[config.mk]
export PLATFORM = asap7
export DESIGN_NAME = regs_wr_arbiter
export DESIGN_NICKNAME = d
export VERILOG_FILES = /design/src/rtl/regs_wr_arbiter.sv
export SDC_FILE = /design/constraint.sdc
export NUM_CORES = 1
export LEC_CHECK = 0
export ABC_AREA = 1
export BUFFER_PORTS_ARGS = -buffer_cell BUFx4_ASAP7_75t_R
export CAP_MARGIN = 10
export CORE_AREA = 1 1 13.1 13.3
export CORNER = WC
export DETAILED_ROUTE_END_ITERATION = 16
export DIE_AREA = 0 0 14.1 14.3
export PLACE_DENSITY_LB_ADDON = 0.25
export SYNTH_ARGS = -nofsm -noshare
export SYNTH_HDL_FRONTEND = slang
export SYNTH_SLANG_ARGS = --single-unit
[constraint.sdc]
# times in ps, capacitances in fF
create_clock -name clk -period 1250 [get_ports clk]
set_input_delay 125 -clock clk [delete_from_list [all_inputs] [get_ports clk]]
set_output_delay 125 -clock clk [all_outputs]
set_load 1 [all_outputs]
[src/rtl/regs_wr_arbiter.sv]
// regs_wr_arbiter: round-robin share of the register-file write port between
// ALU (0), load (1) and debug (2). The winning write is registered for one
// cycle before it reaches Regs. Read bypass for the in-flight write and a
// saturating commit counter are also provided.
module regs_wr_arbiter #(
    parameter int DW = 32,
    parameter int AW = 5,
    parameter int CW = 16
) (
    input  logic            clk,
    input  logic            rst,
    input  logic            freeze,
    input  logic [2:0]      req_valid,
    input  logic [3*AW-1:0] req_addr,
    input  logic [3*DW-1:0] req_data,
    output logic [2:0]      req_ready,
    output logic            L_S,
    output logic [AW-1:0]   Wt_addr,
    output logic [DW-1:0]   Wt_data,
    input  logic [AW-1:0]   R_addr_A,
    input  logic [AW-1:0]   R_addr_B,
    output logic            byp_hit_A,
    output logic            byp_hit_B,
    output logic [DW-1:0]   byp_data_A,
    output logic [DW-1:0]   byp_data_B,
    output logic [CW-1:0]   wr_count
);

    logic [1:0]    ptr;
    logic [1:0]    ptr_eff;
    logic [2:0]    scan;
    logic          gnt;
    logic [1:0]    gidx;
    logic [1:0]    ptr_nxt;
    logic [AW-1:0] sel_addr;
    logic [DW-1:0] sel_data;

    // An illegal pointer value of 3 behaves as 0.
    assign ptr_eff = (ptr == 2'd3) ? 2'd0 : ptr;

    // Round-robin scan from ptr; only valid/freeze/ptr feed the grant.
    // The grant is also masked while reset is held so ready reads 0 then.
    always_comb begin
        gnt  = 1'b0;
        gidx = 2'd0;
        scan = 3'd0;
        for (int k = 0; k < 3; k++) begin
            scan = {1'b0, ptr_eff} + 3'(k);
            if (scan >= 3'd3) scan = scan - 3'd3;
            if (!gnt && req_valid[scan[1:0]]) begin
                gnt  = 1'b1;
                gidx = scan[1:0];
            end
        end
        if (!rst || freeze) gnt = 1'b0;
        req_ready = gnt ? (3'b001 << gidx) : 3'b000;
    end

    // Pick the winner's address/data and the pointer that follows it.
    always_comb begin
        case (gidx)
            2'd1:    begin sel_addr = req_addr[AW +: AW];   sel_data = req_data[DW +: DW];   end
            2'd2:    begin sel_addr = req_addr[2*AW +: AW]; sel_data = req_data[2*DW +: DW]; end
            default: begin sel_addr = req_addr[0 +: AW];    sel_data = req_data[0 +: DW];    end
        endcase
        ptr_nxt = (gidx == 2'd2) ? 2'd0 : gidx + 2'd1;
    end

    // Pointer advances past the winner; holds without a grant.
    always_ff @(posedge clk or negedge rst) begin
        if (!rst)     ptr <= 2'd0;
        else if (gnt) ptr <= ptr_nxt;
    end

    // Output register: r0 writes are consumed but never enable the file.
    always_ff @(posedge clk or negedge rst) begin
        if (!rst) begin
            L_S     <= 1'b0;
            Wt_addr <= '0;
            Wt_data <= '0;
        end else begin
            L_S <= gnt && (sel_addr != '0);
            if (gnt) begin
                Wt_addr <= sel_addr;
                Wt_data <= sel_data;
            end
        end
    end

    // Count committed writes, sticking at all ones.
    always_ff @(posedge clk or negedge rst) begin
        if (!rst)                        wr_count <= '0;
        else if (L_S && (wr_count != '1)) wr_count <= wr_count + 1'b1;
    end

    // Forward the in-flight write while Regs still returns the old value.
    always_comb begin
        byp_hit_A  = L_S && (Wt_addr == R_addr_A) && (R_addr_A != '0);
        byp_hit_B  = L_S && (Wt_addr == R_addr_B) && (R_addr_B != '0);
        byp_data_A = byp_hit_A ? Wt_data : '0;
        byp_data_B = byp_hit_B ? Wt_data : '0;
    end

endmodule

# Yosys cells after proc, flatten, opt, wreduce, memory -nomap -nowiden
# Cells that the tools add are included.
# totals
register_bits,56
input_bits,127
output_inout_bits,123
word_cells,63
# classes
n_addsub,7
n_lt_le_gt_ge,6
eq_ne,6
n_shift,1
mux,23
reduce_logical,15
# op_table
op,count
2-to-1 mux 32 bit,2
case mux 32 bit (2 select lines),1
adder 16 x 1 -> 16 bit (second input constant),1
2-to-1 mux 2 bit,8
inequality test 16 bit (second input constant),1
nonzero test 5 bit,3
equality test 5 bit,2
case mux 5 bit (2 select lines),1
< comparator 2 x 3 -> 1 bit (second input constant),3
logical AND 1 bit,8
2-to-1 mux 1 bit,7
binary-select mux 1 bit (select 2 bit),3
greater-or-equal comparator 3 x 2 -> 1 bit (second input constant),2
subtractor 2 bit (second input constant),3
equality test 2 bit (second input constant),2
adder 2 x 1 -> 3 bit (second input constant),1
adder 2 x 2 -> 3 bit (second input constant),1
logical NOT 1 bit,3
2-to-1 mux 3 bit,1
<< shifter 1 x 2 -> 3 bit (first input constant),1
adder 2 x 1 -> 2 bit (second input constant),1
equality test 2 x 1 -> 1 bit (second input constant),1
greater-or-equal comparator 2 bit (second input constant),1
logical OR 1 bit,1

# Logic depth before layout (Yosys ltp)
# Gate-level depths: netlist of run 1.
# depth
depth_word,17
ltp_mapped,14
ltp_nobuf,13

# Least setup slack after synthesis of run 1
# Ideal clock, no wire load.
# synth_path
path_type,reg-to-reg
startpoint,register ptr[1]
endpoint,register Wt_data[0]
arrival_ps,474.9
required_time_ps,1210.1
path_slack_ps,735.1
stages_incl_launch_ff,14
path_buffers,2
period_less_slack_ps,514.9
path_cell_list,DFFASRHQNx1 -> BUFx6f -> INVx4 -> NAND2x2 -> NAND2x1 -> NOR2x1 -> NOR2x1 -> NOR2x1 -> AOI21x1 -> NAND2x2 -> NOR2x2 -> BUFx4f -> NAND2x1 -> AOI22x1
# synth_between
elab_chain_len,15
word_cells_on_any_way,33
# synth_lines
element,line,source
from (decl),29,logic [1:0] ptr;
from (signal assigned),72,else if (gnt) ptr <= ptr_nxt;
equality test 2 bit,39,assign ptr_eff = (ptr == 2'd3) ? 2'd0 : ptr;
2-to-1 mux 2 bit *,39,
branches (longest 13 deep; another with adder 2 x 1 -> 3 bit),-,
to (signal assigned),85,Wt_data <= sel_data;
to (decl),19,"output logic [DW-1:0] Wt_data,"
# Mark *: on every way between the ends. The select of a mux whose other input is x is not followed.
# A chain may end at the register's enable or synchronous reset.

# Worst setup path in the final report of run 1
# layout_path
startpoint,register ptr[1]
endpoint,register L_S
# layout_between
elab_chain_len,17
word_cells_on_any_way,35
# layout_lines
element,line,source
equality test 2 bit,39,
2-to-1 mux 2 bit *,39,
branches (longest 14 deep; another with adder 2 x 1 -> 3 bit),-,
logical AND 1 bit *,82,L_S <= gnt && (sel_addr != '0);
to (signal assigned),82,
to (decl),17,"output logic L_S,"
# Marks and branches as above.

==> results of run 1 <==
-- worst paths after layout --
check	from	end	slack (ps)	depth (start not counted)
worst min register to register	Wt_data[11]	Wt_data[11]	83	1
max in group asynchronous	rst	Wt_data[5]	1026	2
worst max-delay path	ptr[1]	L_S	423	12
worst min-delay path	rst	Wt_data[7]	46	1
min in group clk	req_data[59]	Wt_data[27]	77	3
worst max register to register	ptr[1]	L_S	423	12
-- layout by cell type (no fill, tap or decap) --
| cell type | Yosys | layout |
|---|---|---|
| BUFx4 | 0 | 254 |
| AND2x2 | 66 | 66 |
| INVx1 | 66 | 65 |
| NAND2x1 | 64 | 64 |
| DFFASRHQNx1 | 56 | 56 |
| TIEHIx1 | 1 | 56 |
| AOI22x1 | 35 | 35 |
| AOI221x1 | 32 | 32 |
| NOR2x1 | 29 | 29 |
| OAI21x1 | 15 | 15 |
| XOR2x2 | 12 | 12 |
| AOI21x1 | 9 | 9 |
| AO21x1 | 9 | 9 |
| BUFx2 | 22 | 8 |
| OA21x2 | 6 | 6 |
| NAND3x1 | 6 | 6 |
| NOR3x1 | 5 | 5 |
| AND5x1 | 4 | 4 |
| AND3x1 | 4 | 4 |
| XNOR2x2 | 3 | 3 |
| INVx4 | 1 | 3 |
| NAND2x2 | 3 | 3 |
| NAND3x2 | 3 | 3 |
| INVx2 | 2 | 2 |
| AND4x1 | 2 | 2 |
| OA22x2 | 2 | 2 |
| OA211x2 | 1 | 1 |
| OR3x1 | 1 | 1 |
| INVx5 | 1 | 1 |
| INVx3 | 1 | 1 |
| OAI22x1 | 1 | 1 |
| NOR2x2 | 1 | 1 |
| BUFx8 | 0 | 1 |
-- logic make-up after synthesis --
group                     synth area share [%]
xor gates and xnor gates                 3.751
other                                  0.06820
AOI/OAI and AO/OA                        25.55
and+or+nand+nor                          28.44
DFF                                      33.10
buffers and inverters                    9.093
-- power groups by stage --
stage	Clock [mW]	Sequential [mW]	Combinational, mW
finish	0.0220	0.0793	0.150
CTS	0.0224	0.0793	0.151
floorplan	0	0.0743	0.109
detailed placement	0	0.0806	0.151
global route	0.0235	0.0806	0.158
global placement	0	0.0802	0.148
-- stage by stage --
step	cell area, um^2	setup slack [ps]	util (%)	total power [mW]	hold slack [ps]
2_1_floorplan	66.54	735.1	-	0.1835	80.57
3_3_place_gp	92.57	446.4	63.27	0.2283	83.21
3_5_place_dp	92.57	427.2	63.27	0.2315	84.22
4_1_cts	93.41	425.9	63.85	0.2529	44.75
5_1_grt	93.41	392.1	63.85	0.2625	44.04
6_report	93.41	422.9	63.85	0.2512	45.75
-- synthesized netlist by cell type --
library cell / n
AND2x2: 66
AND3x1: 4
AND4x1: 2
AND5x1: 4
AO21x1: 9
AOI21x1: 9
AOI221x1: 32
AOI22x1: 35
BUFx2: 22
BUFx3: 2
BUFx4f: 3
BUFx6f: 3
DFFASRHQNx1: 56
INVx1: 66
INVx2: 2
INVx3: 1
INVx4: 1
INVx5: 1
NAND2x1: 64
NAND2x2: 3
NAND3x1: 6
NAND3x2: 3
NOR2x1: 29
NOR2x2: 1
NOR3x1: 5
OA211x2: 1
OA21x2: 6
OA22x2: 2
OAI21x1: 15
OAI22x1: 1
OR3x1: 1
TIEHIx1: 1
XNOR2x2: 3
XOR2x2: 12
-- registers in the layout, summed over array words and instances (netlist names) --
register,cells
L_S,1
Wt_data,32
Wt_addr,5
wr_count,16
ptr,2
-- layout make-up --
class	instances	area (um^2)	share of cell area [%]
clock buffers	7	0.7582	0.8116
clock inverters	1	0.08748	0.09365
inverters	71	3.310	3.543
multi-input cells	313	37.03	39.64
flip-flops and latches	56	21.23	22.73
well taps	90	2.624	2.809
tie cells	56	2.449	2.622
repair buffers	256	25.92	27.75
-- layer usage --
layer  up-vias  wire length (um)  share of wire, %  track usage, %
M1        2075                 -                 -               -
M2        2898               569                32           21.49
M3         450               812                46           20.51
M4         185               222                12           5.012
M5           0               175               9.8           6.389
M6           0                 0                 0               0
M7           -                 0                 0               0
==> metrics.cfg, run 1 <==
[route]
routed_wirelength_um=1779
first_iter_violations=110
dr.pass1.iters=4
viasPerCell=6.598
post_drt_wl_per_cell_um=2.093
vias=5608
drc_errors=0
antenna_left=0

[synth]
synth_largest_area_cell=DFFASRHQNx1
yosys_warnings=1
synthCells=471
synth-seq-cells=56
ys_types=34
yosys-top-cells-area=DFFASRHQNx1 33%, AOI221x1 10%, AND2x2 9.0%, NAND2x1 8.7%, AOI22x1 8.0%
syn-mean-instance-area_um2=0.1362
synth_top_cell_area_share_pct=33.10
synth_sequential_area_ratio_pct=33.10
syn_area_um2=64.14

[placement]
routabilityCongestion=0.6131
hpwlAfterDp_um=1467
portBuffers=249
post-place-cells=842

[worst_hold_path]
hp-class=in -> async

[critical_path]
critPathArrivalTime_ps=884
critical_path_class=reg -> reg
worst-path-buf-inv=4
crit_path_top_delay_cell=DFFASRHQNx1
cp-end-kind=flop
crit_fanout=35
cp_top_family=simple AND/OR/NAND/NOR gates
start_kind=flop
crit_required_ps=1307
crit_path_cell_trace=INVx4 -> NAND2x2 -> INVx1 -> AO21x1 -> NOR2x1 -> INVx3 -> NOR2x2 -> BUFx2 -> NAND2x1 -> NAND2x1 -> NOR2x1 -> AOI21x1
cpPeakStageDelay_ps=151

[clock_network]
cts_setup_buffers=0
clkSinkCount=56
tritoncts=done
htree_num_levels=2
clockBufferDepth=2
insertion_delay_ps=89
clkTransAtPathRegs_ps=45
cts-buffers-inserted=5
root_buffer=BUFx4
cts_hold_buffers=0
cts_resized=0

[cells_and_area]
final_layout_size_suffix_gt1_share_pct=48.29
nFillCells=822
n_antenna_cell=0
syn_to_final_growth_pct=45.65
final_cells=850
nets=886

[timing]
report.final.hold_viol_count=0
fin_tns_setup_ps=0
tightest_slew_ps=271.3
clock_skew_ps=7.405
fmax_mhz=1209
slew_violations=0
min_period_ps=827.1
grt_setup_unrepaired=false
setup_viol=0
fin_crit_sh_pct=66.17
relSlewSlack_pct=15.23

[power_and_ir_drop]
internal-power_mw=0.1391
power_frac_seq_pct=31.6
p_switching_mw=0.1109
vdd_drop_max_mv=0.9681
comb_power_share_pct=59.7
clock_power_share_pct=8.8
power_leakage_nw=1240
power.share.switching_pct=44.15
powerDensity_mw_per_mm2=2689

[grt]
grt_max_degree=43
first_global_vias=5360
grt_pass1_wl_um=2763
track_usage_pct=10.82
gr-total-overflow=0

[status]
status=completed

[die]
fp.dieArea_um2=201.6
rows=45
core_um2=146.3
num_io_pins=250
die_h_um=14.30
die_w_um=14.10
initial_core_util_pct=43.84

[flow_run]
max_cap_violations=0

No activity file was read; power rests on OpenSTA's default activity.
==> run 2: changes to the inputs <==
Clock period 1250 ps to 785 ps, I/O delays scaled along.
==> metrics.cfg, run 2 (synthesis results as in run 1) <==
[status]
status=completed

[cells_and_area]
layout.cells.most_common=BUFx4
final_layout_size_suffix_gt1_share_pct=48.56
nets=890
mostFrequentLayoutCells=254 x BUFx4, 66 x AND2x2, 65 x INVx1, 64 x NAND2x1
regMostFlops=Wt_data
n_antenna_cell=0
syn_to_final_growth_pct=46.15
reg.largest.list=Wt_data x32, wr_count x16, Wt_addr x5
largest_register_ffs=32

[critical_path]
crit_fanout=34
cp_common_cell=NOR2x1
critPathArrivalTime_ps=753
start_kind=flop
crit_required_ps=847
worstRegToRegCells=13
cp_top_family=simple AND/OR/NAND/NOR gates
worst-path-buf-inv=2
cp.depth=13
critical_path_class=reg -> reg
crit_path_top_delay_cell=DFFASRHQNx1
cpPeakStageDelay_ps=152
cp-end-kind=flop
crit_path_cell_trace=INVx4 -> NAND2x2 -> NAND2x1 -> NOR2x1 -> NOR2x1 -> NOR2x1 -> AOI21x1 -> NAND2x2 -> BUFx2 -> AOI22x1 -> NAND2x1 -> NOR2x1 -> AOI21x1

[clock_network]
htree_num_levels=2
cts_hold_buffers=1
insertion_delay_ps=91
cts_resized=0
clockBufferDepth=2
cts_setup_buffers=0
tritoncts=done
root_buffer=BUFx4
cts-buffers-inserted=5
clkSinkCount=56
clkTransAtPathRegs_ps=48

[power_and_ir_drop]
power_leakage_nw=1247
vdd_drop_max_mv=1.810
powerDensity_mw_per_mm2=4258
finalPower_mw=0.3991

[route]
post_drt_wl_per_cell_um=2.071
drc_errors=0
antenna_left=0
dr.pass1.iters=4
first_iter_violations=86
vias=5601
viasPerCell=6.559
routed_wirelength_um=1769

[die]
num_io_pins=250
die_w_um=14.10
die_h_um=14.30
rows=45
core_um2=146.3
fp.dieArea_um2=201.6
initial_core_util_pct=43.84

[grt]
grt_pass1_wl_um=2786
grt_max_degree=41
track_usage_pct=10.83
first_global_vias=5495
gr-total-overflow=0

[timing]
tightest_slew_ps=274.9
relSlewSlack_pct=14.10
min_period_ps=691.0
fin_crit_sh_pct=88.03
fmax_mhz=1447
setup_viol=0
grt_setup_unrepaired=false
report.final.hold_viol_count=0
slew_violations=0
clock_skew_ps=6.949
fin_tns_setup_ps=0

[worst_hold_path]
hp-class=in -> async

[flow_run]
max_cap_violations=0

[placement]
portBuffers=249
hpwlAfterDp_um=1454
routabilityCongestion=0.5873

## run 2: cell type report
type	count	area (um^2)
Fill cell	780	52.58
Multi-Input combinational cell	313	37.03
Timing Repair Buffer	260	26.30
Sequential cell	56	21.23
Inverter	71	3.310
Tap cell	90	2.624
Tie cell	56	2.449
Clock buffer	5	0.5103
Clock inverter	3	0.2770
## run 2: worst paths after layout
path / start / slack [ps] / end
setup / recovery: ptr[1] / 94 / L_S
min in group clk: req_data[46] / 27 / Wt_data[14]
max in group asynchronous: rst / 590 / Wt_data[5]
setup reg to reg: ptr[1] / 94 / L_S
hold reg to reg: Wt_data[16] / 82 / Wt_data[16]
hold / removal: rst / 15 / Wt_data[6]
## run 2: metrics by stage
stage | utilization, % | worst slack, ps | instances | hold slack, ps | area, um^2
CTS | 64.07 | 89.80 | 854 | 17.39 | 93.73
global route | 64.07 | 59.48 | 854 | 10.80 | 93.73
global placement | 63.48 | 111.3 | 845 | 83.17 | 92.87
detailed placement | 63.48 | 92.36 | 845 | 83.47 | 92.87
finish | 64.07 | 94.00 | 854 | 14.63 | 93.73
floorplan | - | 270.1 | 526 | 50.25 | 66.54
## run 2: metal layers
layer | track usage [%] | wire length [um] | vias up
M5 | 5.762 | 155 | 0
M3 | 21.16 | 833 | 413
M1 | - | - | 2083
M7 | 0 | 0 | -
M2 | 21.40 | 574 | 2932
M4 | 4.912 | 206 | 173
M6 | 0 | 0 | 0
## run 2: where the power goes
part	internal, mW	switching (mW)
sequential	0.0982	0.0278
combinational	0.110	0.128
clock	0.0109	0.0232
